[config.mk]
export PLATFORM = ihp-sg13g2
export DESIGN_NAME = reg_dump_reader
export DESIGN_NICKNAME = d
export VERILOG_FILES = /design/src/rtl/rv_dbg_pkg.sv /design/src/rtl/reg_dump_reader.sv
export SDC_FILE = /design/constraint.sdc
export NUM_CORES = 1
export LEC_CHECK = 0
export BUFFER_PORTS_ARGS = -buffer_cell sg13g2_buf_2
export CAP_MARGIN = 0
export CORE_MARGIN = 25
export CORE_UTILIZATION = 29
export DETAILED_ROUTE_END_ITERATION = 10
export PLACE_DENSITY = 0.55
export SLEW_MARGIN = 20
export SYNTH_ARGS = -nofsm -noshare
export SYNTH_HDL_FRONTEND = slang
export SYNTH_SLANG_ARGS = --single-unit
[constraint.sdc]
create_clock -name clk -period 2.2 [get_ports clk]
set_clock_uncertainty 0.1 [all_clocks]
set_input_delay 0.22 -clock clk [delete_from_list [all_inputs] [get_ports clk]]
set_output_delay 0.22 -clock clk [all_outputs]
set_load 0.05 [all_outputs]
[src/rtl/rv_dbg_pkg.sv]
// Shared definitions for the register-file debug dump path.
//   XLEN       : register data width
//   REG_ADDR_W : register index width
//   IDX_W      : internal index width (one extra bit so index+1 at 31 does not wrap)
//   dump_state_t : dump engine states
package rv_dbg_pkg;

  localparam int unsigned XLEN       = 32;
  localparam int unsigned REG_ADDR_W = 5;
  localparam int unsigned IDX_W      = REG_ADDR_W + 1;

  typedef enum logic [2:0] {
    IDLE   = 3'd0,
    FETCH  = 3'd1,
    SEND_A = 3'd2,
    SEND_B = 3'd3,
    DONE   = 3'd4
  } dump_state_t;

endpackage

[src/rtl/reg_dump_reader.sv]
// Debug read-out engine: claims the register-file read ports via rf_req/rf_gnt,
// reads two registers per FETCH and streams them as valid/ready beats.
// Ports:
//   clk, rst_n          : clock, synchronous active-low reset
//   start, abort        : begin a dump when idle / return to idle from anywhere
//   rf_req, rf_gnt      : read-port ownership handshake with the core
//   rf_rs1, rf_rs2      : read addresses (non-zero only in FETCH)
//   rf_rd1, rf_rd2      : combinational read data
//   out_valid/out_ready : output beat handshake
//   out_data, out_idx   : register value and its index
//   out_last            : beat carries LAST_REG
//   busy, done          : not idle / one-cycle completion pulse
module reg_dump_reader
  import rv_dbg_pkg::*;
#(
  parameter int unsigned FIRST_REG = 0,
  parameter int unsigned LAST_REG  = 31
) (
  input  logic                  clk,
  input  logic                  rst_n,
  input  logic                  start,
  input  logic                  abort,
  output logic                  rf_req,
  input  logic                  rf_gnt,
  output logic [REG_ADDR_W-1:0] rf_rs1,
  output logic [REG_ADDR_W-1:0] rf_rs2,
  input  logic [XLEN-1:0]       rf_rd1,
  input  logic [XLEN-1:0]       rf_rd2,
  output logic                  out_valid,
  input  logic                  out_ready,
  output logic [XLEN-1:0]       out_data,
  output logic [REG_ADDR_W-1:0] out_idx,
  output logic                  out_last,
  output logic                  busy,
  output logic                  done
);

  localparam logic [IDX_W-1:0] FIRST_IDX = IDX_W'(FIRST_REG);
  localparam logic [IDX_W-1:0] LAST_IDX  = IDX_W'(LAST_REG);

  dump_state_t state_q, state_d;
  logic [IDX_W-1:0] idx_q, idx_d;
  logic [XLEN-1:0]  buf_a_q, buf_a_d;
  logic [XLEN-1:0]  buf_b_q, buf_b_d;

  logic                  rf_req_q, rf_req_d;
  logic [REG_ADDR_W-1:0] rf_rs1_q, rf_rs1_d;
  logic [REG_ADDR_W-1:0] rf_rs2_q, rf_rs2_d;
  logic                  out_valid_q, out_valid_d;
  logic [XLEN-1:0]       out_data_q, out_data_d;
  logic [REG_ADDR_W-1:0] out_idx_q, out_idx_d;
  logic                  out_last_q, out_last_d;
  logic                  busy_q, busy_d;
  logic                  done_q, done_d;

  logic             accept_c;
  logic [IDX_W-1:0] idx_p1_c;
  logic [IDX_W-1:0] idx_d_p1_c;

  assign accept_c   = out_valid_q & out_ready;
  assign idx_p1_c   = idx_q + IDX_W'(1);
  assign idx_d_p1_c = idx_d + IDX_W'(1);

  // State, index and capture registers plus registered outputs.
  always_ff @(posedge clk) begin
    if (!rst_n) begin
      state_q     <= IDLE;
      idx_q       <= FIRST_IDX;
      buf_a_q     <= '0;
      buf_b_q     <= '0;
      rf_req_q    <= 1'b0;
      rf_rs1_q    <= '0;
      rf_rs2_q    <= '0;
      out_valid_q <= 1'b0;
      out_data_q  <= '0;
      out_idx_q   <= '0;
      out_last_q  <= 1'b0;
      busy_q      <= 1'b0;
      done_q      <= 1'b0;
    end else begin
      state_q     <= state_d;
      idx_q       <= idx_d;
      buf_a_q     <= buf_a_d;
      buf_b_q     <= buf_b_d;
      rf_req_q    <= rf_req_d;
      rf_rs1_q    <= rf_rs1_d;
      rf_rs2_q    <= rf_rs2_d;
      out_valid_q <= out_valid_d;
      out_data_q  <= out_data_d;
      out_idx_q   <= out_idx_d;
      out_last_q  <= out_last_d;
      busy_q      <= busy_d;
      done_q      <= done_d;
    end
  end

  // Next state, datapath, and output values decoded from the next state so
  // that every output lines up with the state it belongs to.
  always_comb begin
    state_d     = state_q;
    idx_d       = idx_q;
    buf_a_d     = buf_a_q;
    buf_b_d     = buf_b_q;
    rf_req_d    = 1'b0;
    rf_rs1_d    = '0;
    rf_rs2_d    = '0;
    out_valid_d = 1'b0;
    out_data_d  = '0;
    out_idx_d   = '0;
    out_last_d  = 1'b0;
    busy_d      = 1'b0;
    done_d      = 1'b0;

    case (state_q)
      IDLE: begin
        if (start) begin
          state_d = FETCH;
          idx_d   = FIRST_IDX;
        end
      end
      FETCH: begin
        if (rf_gnt) begin
          buf_a_d = rf_rd1;
          buf_b_d = rf_rd2;
          state_d = SEND_A;
        end
      end
      SEND_A: begin
        if (accept_c) begin
          state_d = (idx_q == LAST_IDX) ? DONE : SEND_B;
        end
      end
      SEND_B: begin
        if (accept_c) begin
          if (idx_p1_c == LAST_IDX) begin
            state_d = DONE;
          end else begin
            idx_d   = idx_q + IDX_W'(2);
            state_d = FETCH;
          end
        end
      end
      DONE: begin
        state_d = IDLE;
        idx_d   = FIRST_IDX;
      end
      default: begin
        state_d = IDLE;
        idx_d   = FIRST_IDX;
      end
    endcase

    // Abort beats everything, including a simultaneous start.
    if (abort) begin
      state_d = IDLE;
      idx_d   = FIRST_IDX;
    end

    case (state_d)
      FETCH: begin
        rf_req_d = 1'b1;
        busy_d   = 1'b1;
        rf_rs1_d = REG_ADDR_W'(idx_d);
        // Last register of an odd-sized range: both ports read the same index.
        rf_rs2_d = (idx_d == LAST_IDX) ? REG_ADDR_W'(idx_d) : REG_ADDR_W'(idx_d_p1_c);
      end
      SEND_A: begin
        rf_req_d    = 1'b1;
        busy_d      = 1'b1;
        out_valid_d = 1'b1;
        out_data_d  = buf_a_d;
        out_idx_d   = REG_ADDR_W'(idx_d);
        out_last_d  = (idx_d == LAST_IDX);
      end
      SEND_B: begin
        rf_req_d    = 1'b1;
        busy_d      = 1'b1;
        out_valid_d = 1'b1;
        out_data_d  = buf_b_d;
        out_idx_d   = REG_ADDR_W'(idx_d_p1_c);
        out_last_d  = (idx_d_p1_c == LAST_IDX);
      end
      DONE: begin
        busy_d = 1'b1;
        done_d = 1'b1;
      end
      default: begin
        busy_d = 1'b0;
      end
    endcase
  end

  assign rf_req    = rf_req_q;
  assign rf_rs1    = rf_rs1_q;
  assign rf_rs2    = rf_rs2_q;
  assign out_valid = out_valid_q;
  assign out_data  = out_data_q;
  assign out_idx   = out_idx_q;
  assign out_last  = out_last_q;
  assign busy      = busy_q;
  assign done      = done_q;

endmodule

* Yosys cells after proc, flatten, opt, wreduce, memory -nomap -nowiden
Cells that the tools add are included.
** Storage, ports and cells
- Register bits :: 125
- Output and inout port bits :: 52
- Logic and storage cells :: 59
** Operators by class
- Add/sub/neg operators :: 3
- Equality and inequality tests :: 11
- Mux-type cells :: 25
- Bitwise logic cells :: 1
- Reduce and logical (&&, ||, !) cells :: 6
** Operator list (count)
- 2-to-1 mux 32 bit :: 4
- one-hot mux 32 bit (2 select lines) :: 1
- equality test 6 x 5 -> 1 bit, second input constant :: 4
- 2-to-1 mux 6 bit :: 4
- 2-to-1 mux 3 bit :: 7
- one-hot mux 6 bit (3 select lines) :: 1
- adder 6 x 1 -> 6 bit, second input constant :: 2
- equality test 3 x 2 -> 1 bit, second input constant :: 4
- one-hot mux 3 bit (4 select lines) :: 1
- one-hot mux 5 bit (2 select lines) :: 1
- adder 6 x 2 -> 6 bit, second input constant :: 1
- equality test 3 x 1 -> 1 bit, second input constant :: 2
- 2-to-1 mux 5 bit :: 1
- 2-to-1 mux 1 bit :: 4
- OR reduction 2 bit :: 2
- OR reduction 4 bit :: 1
- equality test 3 bit, second input constant :: 1
- zero test 3 bit :: 1
- OR reduction 3 bit :: 1
- one-hot mux 1 bit (2 select lines) :: 1
- AND reduction 2 bit :: 1
- bitwise AND 1 bit :: 1

* Logic depth before layout (Yosys ltp)
Gate-level depths: netlist of the first run.
- Depth in word-level cells :: 9
- Depth in mapped cells :: 10
- Mapped depth without buffers :: 7

* Worst setup path after synthesis of the first run
Ideal clock, no wire load.
- Path type :: reg-to-reg
- Start :: register state_q[1]
- End :: register out_data_q[28], in the netlist out_data[28]
- Setup time :: 0.126 ns
- Arrival time :: 1.469 ns
- Data required time :: 1.974 ns
- Path slack :: 0.505 ns
- Cell stages (with the launch flop) :: 11
- Buffers on the path :: 4
- Clock period less this slack :: 1.695 ns
- Cells stage by stage :: dfrbpq_1 nand3_1 buf_4 or4_1 a221oi_1 buf_2 or2_2 buf_16 buf_16 mux2_1 a21oi_1
** On the way
- Cells in the longest elaborated chain, start to end :: 5
** Ends and longest elaborated chain
- start: declaration :: RTL line reg_dump_reader.sv:41 : dump_state_t state_q, state_d;
- start signal: assignment :: RTL line reg_dump_reader.sv:81 : state_q <= state_d;
- equality test 3 x 2 -> 1 bit (tied with other cells) :: RTL line reg_dump_reader.sv:114 : case (state_q)
- one-hot mux 3 bit (4 select lines) :: RTL line reg_dump_reader.sv:114
- 2-to-1 mux 3 bit :: RTL line reg_dump_reader.sv:154 : if (abort) begin
- equality test 3 x 2 -> 1 bit :: RTL line reg_dump_reader.sv:159 : case (state_d)
- one-hot mux 32 bit (2 select lines) * :: RTL line reg_dump_reader.sv:159
- end signal: assignment :: RTL line reg_dump_reader.sv:89 : out_data_q <= out_data_d;
- end: declaration :: RTL line reg_dump_reader.sv:50 : logic [XLEN-1:0] out_data_q, out_data_d;
Every way passes the cells marked *; elsewhere a longest branch is shown, timed or not.
A chain may end at the register's enable or synchronous reset.

* Final worst setup path of the first run
- Start :: register state_q[1]
- End :: register out_idx_q[4], in the netlist out_idx[4]
** On the way
- Cells in the longest elaborated chain, start to end :: 6
** Ends and longest elaborated chain
- equality test 3 x 2 -> 1 bit / equality test 3 x 1 -> 1 bit (equally long branches) :: RTL line reg_dump_reader.sv:114
- OR reduction 2 bit (no line)
- one-hot mux 6 bit (3 select lines) :: RTL line reg_dump_reader.sv:114
- 2-to-1 mux 6 bit :: RTL line reg_dump_reader.sv:154
- adder 6 x 1 -> 6 bit :: RTL line reg_dump_reader.sv:62 : assign idx_d_p1_c = idx_d + IDX_W'(1);
- one-hot mux 5 bit (2 select lines) * :: RTL line reg_dump_reader.sv:159
- end signal: assignment :: RTL line reg_dump_reader.sv:90 : out_idx_q <= out_idx_d;
- end: declaration :: RTL line reg_dump_reader.sv:51 : logic [REG_ADDR_W-1:0] out_idx_q, out_idx_d;
Marks and branches as above.

==> metrics.txt, run 1 <==
footprint of the flip-flops and latches around 6000 µm²; clock edge transition at the registers on the reported setup and hold paths around 20 ps; slew at the pin closest to its max-slew limit between 500 and 600 ps; Well-Tap Cells 0; Starting DRT DRC Count about 210; Critical Path AT roughly 2000 ps; Pre-antenna DRT Iters 4; area of the mapped netlist 10330 µm²; most used cells in the layout excluding fill and tap cells sg13g2_buf_2 (125), sg13g2_dfrbpq_1 (123), sg13g2_tiehi (123); critical path data required time 2350 ps; maximum cell stage delay along the critical path about 280 ps; effective utilization at floorplan 29.65%; number of global-route vias before repair roughly 5.3k; total of warnings raised by yosys 1; final hold violation count 0; number of cells produced by synthesis slightly below 600; layout overhead on the synthesized area 43.39%; CTS sink cnt between 100 and 150; number of levels in the clock H-tree 5; most common cell after layout, fill and taps aside sg13g2_buf_2; kind of path behind the tightest hold check in -> reg; clock buffer count from CTS 49; status finished with violations; setup repair after global routing missed its margin no; distinct cell type count after synthesis 37; most area-hungry cell type in the Yosys netlist sg13g2_dfrbpq_1; startpoint type of the worst setup path flip-flop; Root Buffer Master sg13g2_buf_8; site row count between 40 and 50; synthesized-area fraction occupied by ao, oa, aoi and oai cells between 10% and 20%; largest family of logic cells by synthesized area simple AND/OR/NAND/NOR gates; final HPWL from detailed placement 17810 µm; kind of end point of the critical path flip-flop; reported leakage power between 1000 and 1500 nW; die boundary width about 240 µm; xor and xnor area share after synthesis 0.4215%; maximum count of clock buffers along a single path 3; pins over their fanout limit 1; setup TNS 0 ps; area taken by multi-input logic gates ~3700 µm²; share of cell area taken by muxes after synthesis around 1.8%; worst slack on hold paths between 40 and 50 ps; max-cap check violation count 0; Post-Place Cells ~850; portion of the clock cycle consumed by the worst path in the final layout slightly above 80%; CTS tree built; vias ~5k; area of the core around 35000 µm²; mean post-synth cell area between 15 and 20 µm²; post-route ant nets 0; Post-CTS Setup Repair Bufs 0; fraction of layout instances using a drive strength above 1 between 10% and 20%; Max-slew headroom between 70% and 80%; share of synthesized area occupied by flip-flops and latches 58.32%; Gates resized, CTS repair 0; proportion of netlist area held by the largest area contributor 58.32%; Crit path max-delay family simple AND/OR/NAND/NOR gates; final period demand of the worst path between 1500 and 2000 ps; number of buffer and inverter instances along the worst setup path 1; post-detailed-route DRC marker count 0; total cell area at the placement stage between 10000 and 15000 µm²; number of vias per cell 5.138; final cell area excluding filler cells 14820 µm²; wire length of the first global-routing pass roughly 36000 µm; detailed-route wire length per cell 24.37 µm; y dimension of the die ~240 µm; antenna violations before repair 0; total of flip-flops plus latches after synthesis approximately 120; IR Drop Worst-Case VDD between 5 and 6 mV; count of pins on the block boundary around 120; maximum operating frequency about 0.55 GHz; Cell Pwr Density roughly 430 nW/µm²; overall fraction of global-route tracks in use roughly 5.6%; final core utilization about 43%; ordered list of cells on the worst path buf_1, nand3b_1, nor4_1, o21ai_1, or3_2, nor3_2, mux2_1; number of nets in the final layout approximately 1.0k; Crit-path slowest cell sg13g2_o21ai_1; number of hold buffers added after cts 65; share of synthesized cell area in and, or, nand and nor gates between 10% and 20%; biggest fanout along the worst timing path 7; Slew Viols, Final 0; worst setup path category reg -> reg; RD Place Congestion roughly 0.5; number of I/O port buffers between 100 and 150; violated checks fanout limit; number of setup violations in the final report 0; final cell count without fillers 965; most area-consuming cells after synthesis sg13g2_dfrbpq_1 (58%), sg13g2_a21oi_1 (9.4%), sg13g2_nand2_1 (7.7%), sg13g2_nor2_1 (3.4%), sg13g2_and2_1 (2.6%); number of antenna cells inserted 0; DIE AREA roughly 57000 µm²; pin count of the biggest net entering global routing 17; wire length reported by the detailed router between 20000 and 25000 µm; Most used DFF post-synth sg13g2_dfrbpq_1; number of fill cells about 2.1k; Skew-Pair Late Insertion Delay 370 ps; Overflow after GRT 0
## through the flow
| stage | power (W) | setup WS [ps] |
|---|---|---|
| 5_1_grt | 0.006585 | 227.8 |
| 2_1_floorplan | 0.003238 | 504.6 |
| 6_report | 0.006372 | 394.4 |
| 3_3_place_gp | 0.003313 | 389.7 |
| 4_1_cts | 0.006434 | 363.2 |
| 3_5_place_dp | 0.003312 | 379.9 |
## flip-flops by register name, indices dropped and copies added, names as in the netlist
signal and cells:
rf_rs1 5, busy 1, rf_req 1, state_q 3, rf_rs2 5, buf_b_q 32
out_idx 5, buf_a_q 32, idx_q 6, out_last 1, out_data 32
## where the power goes
group | switching (W) | internal [W]
clock | 0.000853 | 0.00216
combinational | 0.000146 | 0.000139
sequential | 0.00000660 | 0.00307
total | 0.00100 | 0.00537
## routing by layer
layer	vias up	global-route usage [%]	wire length, µm
Metal4	0	0.09007	419
Metal1	2717	-	-
Metal3	68	8.922	10280
Metal2	2173	13.69	12820
Metal5	-	0	0
## worst paths after layout
kind,startpoint,to,slack [ps],cells past startpoint
worst max register to register,state_q[1]$_SDFF_PN0_,out_idx[4]$_SDFF_PN0_,390,7
worst max-delay path,state_q[1]$_SDFF_PN0_,out_idx[4]$_SDFF_PN0_,390,7
worst min register to register,buf_b_q[10]$_SDFF_PN0_,buf_b_q[10]$_SDFF_PN0_,190,2
worst min-delay path,rst_n,buf_a_q[27]$_SDFF_PN0_,40,3
## worst min-delay path, stage by stage
cell and delay, ps:
sg13g2_buf_2 60, sg13g2_inv_1 130, sg13g2_a21oi_1 60
## cells by family after synthesis
kind of cell	count (synthesis)
AOI/OAI and AO/OA	152
xor gates and xnor gates	3
buffers and inverters	57
DFF	123
muxes	10
other	1
and+or+nand+nor	241
## synthesized netlist by cell type, types with 4 or more instances
| cell type | number |
|---|---|
| sg13g2_a21o_1 | 4 |
| sg13g2_a21oi_1 | 107 |
| sg13g2_a22oi_1 | 25 |
| sg13g2_and2_1 | 30 |
| sg13g2_buf_1 | 26 |
| sg13g2_buf_2 | 12 |
| sg13g2_buf_4 | 5 |
| sg13g2_buf_8 | 5 |
| sg13g2_dfrbpq_1 | 123 |
| sg13g2_inv_1 | 7 |
| sg13g2_mux2_1 | 10 |
| sg13g2_nand2_1 | 110 |
| sg13g2_nand2b_1 | 7 |
| sg13g2_nand3_1 | 4 |
| sg13g2_nand3b_1 | 4 |
| sg13g2_nor2_1 | 48 |
| sg13g2_nor2b_1 | 6 |
| sg13g2_nor3_1 | 5 |
| sg13g2_o21ai_1 | 12 |
| sg13g2_or2_1 | 6 |
| sg13g2_or4_1 | 6 |
## layout make-up
| type | instances | share of cell area, % |
|---|---|---|
| clock inverters | 5 | 0.1837 |
| inverters | 7 | 0.2572 |
| clock buffers | 49 | 10.15 |
| multi-input cells | 406 | 24.86 |
| flip-flops and latches | 123 | 40.67 |
| repair buffers | 252 | 17.85 |
| tie cells | 123 | 6.025 |
(Power assumes the default switching activity.)
==> run 2, diff against run 1 <==
ABC_AREA = 1   (was not set)
PLACE_DENSITY = 0.57   (was 0.55)
clock period = 1.5 ns   (was 2.2 ns; I/O delays follow)
==> metrics.txt, run 2 <==
mean post-synth cell area 16.98 µm²; Root Buffer Master sg13g2_buf_8; startpoint type of the worst setup path flip-flop; total length of routed Metal4 wires ~140 µm; post-route ant nets 0; critical path data required time approximately 1700 ps; most area-consuming cells after synthesis sg13g2_dfrbpq_1 (60%), sg13g2_nand2b_1 (12%), sg13g2_nor2_1 (6.6%), sg13g2_o21ai_1 (6.5%), sg13g2_a21oi_1 (4.4%); fraction of layout instances using a drive strength above 1 roughly 27%; Critical Path AT about 1700 ps; number of cells produced by synthesis between 500 and 600; share of synthesized area occupied by flip-flops and latches about 60%; die boundary width approximately 240 µm; Starting DRT DRC Count between 100 and 150; most used cells in the layout excluding fill and tap cells sg13g2_buf_2 (144), sg13g2_nand2b_1 (130), sg13g2_tiehi (123); effective utilization at floorplan 29.93%; maximum count of clock buffers along a single path 3; violated checks fanout limit, setup timing; wire length of the first global-routing pass approximately 35000 µm; most common cell after layout, fill and taps aside sg13g2_buf_2; reported leakage power roughly 1200 nW; setup repair after global routing missed its margin yes; layout overhead on the synthesized area 58.59%; max-cap check violation count 0; final HPWL from detailed placement 17210 µm; worst setup path category reg -> reg; number of nets in the final layout between 1k and 1.5k; min setup slack post-route -32.33 ps; number of fill cells 2005; Slew Viols, Final 0; final period demand of the worst path roughly 1500 ps; biggest fanout along the worst timing path 6; Cell Pwr Density a little under 600 nW/µm²; footprint of the flip-flops and latches between 6000 and 7000 µm²; Pre-antenna DRT Iters 4; number of antenna cells inserted 0; number of levels in the clock H-tree 5; highest routed layer Metal5; CTS sink cnt 123; number of I/O port buffers approximately 120; y dimension of the die 236.5 µm; count of pins on the block boundary 122; antenna violations before repair 0; clock edge transition at the registers on the reported setup and hold paths 20 ps; detailed-route wire length per cell 21.81 µm; Overflow after GRT 0; Post-synth top cells sg13g2_nand2b_1 (130), sg13g2_dfrbpq_1 (123), sg13g2_nor2_1 (92), sg13g2_o21ai_1 (72), sg13g2_a21oi_1 (49); number of setup violations in the final report 4; vias slightly below 5k; kind of end point of the critical path flip-flop; RD Place Congestion ~0.54; total of warnings raised by yosys 1; length of routed wiring on Metal2 approximately 13000 µm; IR Drop Worst-Case VDD ~15 mV; final hold violation count 0; total of flip-flops plus latches after synthesis ~120; status finished with violations; CTS tree built; number of global-route vias before repair roughly 5.3k; final core utilization 47.46%; setup TNS -69.67 ps; proportion of netlist area held by the largest area contributor 59.74%; Well-Tap Cells 0; Skew-Pair Late Insertion Delay around 380 ps; clock buffer count from CTS just under 50; worst slack on hold paths 15.13 ps; top-count cell post-synth sg13g2_nand2b_1; slew at the pin closest to its max-slew limit 204.3 ps; maximum operating frequency about 0.65 GHz; number of vias per cell about 4.6; distinct cell type count after synthesis 28; kind of path behind the tightest hold check in -> reg; length of routed Metal3 wiring between 10000 and 15000 µm; portion of the clock cycle consumed by the worst path in the final layout 102.2%; wire length reported by the detailed router 23140 µm; Most used DFF post-synth sg13g2_dfrbpq_1; most area-hungry cell type in the Yosys netlist sg13g2_dfrbpq_1; area of the core between 30000 and 40000 µm²; pins over their fanout limit 1; post-detailed-route DRC marker count 0; pin count of the biggest net entering global routing 17; overall fraction of global-route tracks in use about 5.6%; Max-slew headroom 91.85%; DIE AREA 55930 µm²; area taken by multi-input logic gates between 3000 and 4000 µm²; area of the mapped netlist 10090 µm²; site row count 48
==> run 2: cell count changes after synthesis, moves of 10 or more <==
cell	delta
sg13g2_a22oi_1	-24
sg13g2_inv_1	+12
sg13g2_mux2_1	-10
sg13g2_and2_1	-29
sg13g2_nand2_1	-70
sg13g2_a21oi_1	-58
sg13g2_nand2b_1	+123
sg13g2_o21ai_1	+60
sg13g2_nor2_1	+44
==> run 2: critical path: stages (launching register included) <==
cell	delay [ps]
sg13g2_dfrbpq_2	210
sg13g2_nand3_1	150
sg13g2_nor2_2	120
sg13g2_a21oi_2	80
sg13g2_o21ai_1	140
sg13g2_nand2_2	80
sg13g2_nor2_2	110
sg13g2_buf_8	110
sg13g2_buf_1	90
sg13g2_buf_8	80
sg13g2_nand2_1	50
sg13g2_a21oi_1	80
==> run 2: stage by stage <==
step | instance area [µm²] | setup WS, ps | power (W) | instances
finish | 16000 | -32.33 | 0.009486 | 1061
global route | 16000 | -166.4 | 0.009819 | 1061
CTS | 15400 | -0.5101 | 0.009540 | 1036
detailed placement | 12730 | -89.10 | 0.004936 | 914
global placement | 12730 | -99.32 | 0.004934 | 914
floorplan | 10980 | -35.57 | 0.004800 | 716
==> run 2: logic make-up after synthesis <==
kind of cell / after synthesis / share of synthesized area, %
DFF: 123 / 59.74
other: 1 / 0.07196
AOI/OAI and AO/OA: 122 / 10.99
xor gates and xnor gates: 2 / 0.2878
and+or+nand+nor: 287 / 23.78
buffers and inverters: 59 / 5.127
==> run 2: metal layers <==
layer / up-vias / track usage (%)
Metal5: - / 0
Metal2: 2047 / 13.35
Metal1: 2818 / -
Metal3: 35 / 9.429
Metal4: 2 / 0
==> run 2: final timing paths <==
| kind | slack [ps] | cells past startpoint | from | end |
|---|---|---|---|---|
| worst max-delay path | -30 | 11 | state_q[1]$_SDFF_PN0_ | out_idx[1]$_SDFF_PN0_ |
| worst min-delay path | 20 | 5 | rf_rd1[14] | buf_a_q[14]$_SDFF_PN0_ |
| worst min register to register | 240 | 2 | buf_b_q[31]$_SDFF_PN0_ | buf_b_q[31]$_SDFF_PN0_ |
| worst max register to register | -30 | 11 | state_q[1]$_SDFF_PN0_ | out_idx[1]$_SDFF_PN0_ |
==> run 2: where the power goes <==
group	switching, W	internal [W]
Combinational	0.000200	0.000287
Sequential	0.0000126	0.00454
Clock	0.00127	0.00317
Total	0.00149	0.00800
==> run 2: layout make-up <==
cell class	count	area share, %
Inverter	25	1.044
Sequential cell	123	37.70
Clock inverter	5	0.1701
Timing Repair Buffer	324	22.69
Multi-Input combinational cell	411	23.37
Tie cell	123	5.581
Clock buffer	50	9.449
==> run 2: repair_timing <==
action                     in CTS  in global routing
setup endpoints to repair      41                 74
resized for setup              18                 76
hold endpoints to repair       69                  0
hold buffers                   63                  0
pin swaps                       3                 39
setup buffers                   4                 27
==> run 3, diff against run 2 <==
CORE_UTILIZATION = 45   (was 29)
PLACE_DENSITY = 0.79   (was 0.57)
RECOVER_POWER = 50   (was not set)
==> metrics.txt, run 3 (synthesis results as in run 2) <==
violated checks fanout limit, setup timing; Cell Pwr Density about 610 nW/µm²; min setup slack post-route -99.23 ps; maximum count of clock buffers along a single path 3; worst hold path endpoint buf_a_q[6]$_SDFF_PN0_; clock edge transition at the registers on the reported setup and hold paths approximately 20 ps; vias between 5k and 6k; critical path data required time approximately 1600 ps; kind of end point of the critical path flip-flop; R2R depth 14; highest routed layer Metal4; fraction of layout instances using a drive strength above 1 between 20% and 30%; setup slack at placement -116.7 ps; number of I/O port buffers roughly 120; wire length of the first global-routing pass roughly 35000 µm; clock buffer count from CTS approximately 50; length of routed Metal3 wiring about 9300 µm; number of nets in the final layout 1089; pins over their fanout limit 1; count of pins on the block boundary between 100 and 150; maximum operating frequency 0.6253 GHz; antenna violations before repair 0; ordered list of cells on the worst path buf_8, inv_8, nor3_2, nor2_2, nand3_1, nand3_1, nor2_2, buf_2, nand2_1, nand2_2, nand3_1, nor2_1, nand2_1, a21oi_1; detailed-route wire length per cell approximately 23 µm; number of fill cells between 900 and 1k; Well-Tap Cells 0; Slew Viols, Final 0; final hold violation count 0; Pre-antenna DRT Iters 4; number of setup violations in the final report 9; slew at the pin closest to its max-slew limit approximately 240 ps; site row count 39; die boundary width ~200 µm; status finished with violations; kind of path behind the tightest hold check in -> reg; register-to-register path setup slack -100 ps; Starting DRT DRC Count around 270; Skew-Pair Late Insertion Delay 370 ps; beginning of the worst hold path rf_rd1[6]; total number of cells along the worst setup path 14; Overflow after GRT 0; max-cap check violation count 0; length of routed wiring on Metal2 between 10000 and 15000 µm; y dimension of the die roughly 200 µm; final cell count without fillers slightly above 1k; final period demand of the worst path approximately 1600 ps; number of levels in the clock H-tree 5; RD Place Congestion between 0.5 and 0.6; Post-Place Cells around 880; Root Buffer Master sg13g2_buf_8; Crit-path slowest cell sg13g2_dfrbpq_2; Max-slew headroom between 90% and 100%; effective utilization at floorplan a little under half; number of vias per cell 4.952; worst setup path category reg -> reg; cell seen most often among critical-path stages sg13g2_nand3_1; layout overhead on the synthesized area 54.69%; beginning of the worst register-to-register path state_q[1]$_SDFF_PN0_; critical register-to-register path endpoint out_last$_SDFF_PN0_; CTS sink cnt about 120; number of antenna cells inserted 0; CTS tree built; final HPWL from detailed placement ~16000 µm; post-detailed-route DRC marker count 0; reported leakage power 537.1 nW; setup repair after global routing missed its margin yes; Crit path max-delay family simple AND/OR/NAND/NOR gates; biggest fanout along the worst timing path 6; portion of the clock cycle consumed by the worst path in the final layout 106.6%; pin count of the biggest net entering global routing 17; most used cells in the layout excluding fill and tap cells sg13g2_nand2b_1 (129), sg13g2_tiehi (123), sg13g2_dfrbpq_1 (120); maximum cell stage delay along the critical path approximately 210 ps; DIE AREA around 40000 µm²; number of global-route vias before repair roughly 5.3k; worst hold path cell count 5; overall fraction of global-route tracks in use 7.796%; wire length reported by the detailed router about 23000 µm; area of the core roughly 22000 µm²; total length of routed Metal4 wires 734 µm; IR Drop Worst-Case VDD approximately 24 mV; most common cell after layout, fill and taps aside sg13g2_nand2b_1; Critical Path AT 1730 ps; post-route ant nets 0; startpoint type of the worst setup path flip-flop; number of buffer and inverter instances along the worst setup path 3
[run 3: per-layer routing]
metal,track usage (%),vias to the layer above
Metal2,20.56,2208
Metal4,0.2359,0
Metal5,0,-
Metal1,-,2729
Metal3,11.44,129
[run 3: worst max path at each step]
stage	startpoint	to
after floorplan	state_q[1]$_SDFF_PN0_	out_last$_SDFF_PN0_
final	state_q[1]$_SDFF_PN0_	out_last$_SDFF_PN0_
after global routing	state_q[0]$_SDFF_PN0_	rf_rs2[3]$_SDFF_PN0_
after detailed placement	state_q[0]$_SDFF_PN0_	out_last$_SDFF_PN0_
after CTS	state_q[1]$_SDFF_PN0_	out_last$_SDFF_PN0_
after global placement	state_q[0]$_SDFF_PN0_	out_data[22]$_SDFF_PN0_
[run 3: repair_timing]
action                                 CTS  global route
setup endpoints to repair               45            50
hold buffers                            64             0
pin swaps                                7            39
setup buffers                            7            15
resized for setup                       19            53
endpoints found under the hold margin   69             0
[run 3: worst reg2reg max path: cells and delay by family (launching register included)]
| kind | cells | stage delay [ps] |
|---|---|---|
| flip-flops | 1 | 210 |
| buffers and inverters | 3 | 220 |
| AO/OA/AOI/OAI | 1 | 70 |
| AND/OR/NAND/NOR | 10 | 870 |
[run 3: stage by stage]
step	total power, W	hold WS, ps	cell area, µm²	util (%)	TNS (ps)
finish	0.009470	32.66	15600	71.12	-638.5
global route	0.009733	29.37	15600	71.12	-3841
CTS	0.009480	13.25	15280	69.67	-3.832
detailed placement	0.004932	233.3	12580	57.34	-2508
global placement	0.004926	230.1	12580	57.34	-2794
floorplan	0.004800	177.5	10980	-	-965.5
[run 3: layout make-up]
type	count	area [µm²]	area share, %
Clock buffer	50	1511	9.687
Timing Repair Buffer	286	3259	20.89
Sequential cell	123	6031	38.66
Multi-Input combinational cell	411	3718	23.83
Inverter	25	163.3	1.047
Tie cell	123	892.7	5.722
Clock inverter	5	27.22	0.1744
[run 3: power by group]
group          switching [W]  total [W]  internal [W]
Combinational       0.000209   0.000491      0.000282
Sequential         0.0000146    0.00455       0.00454
Clock                0.00126    0.00443       0.00317
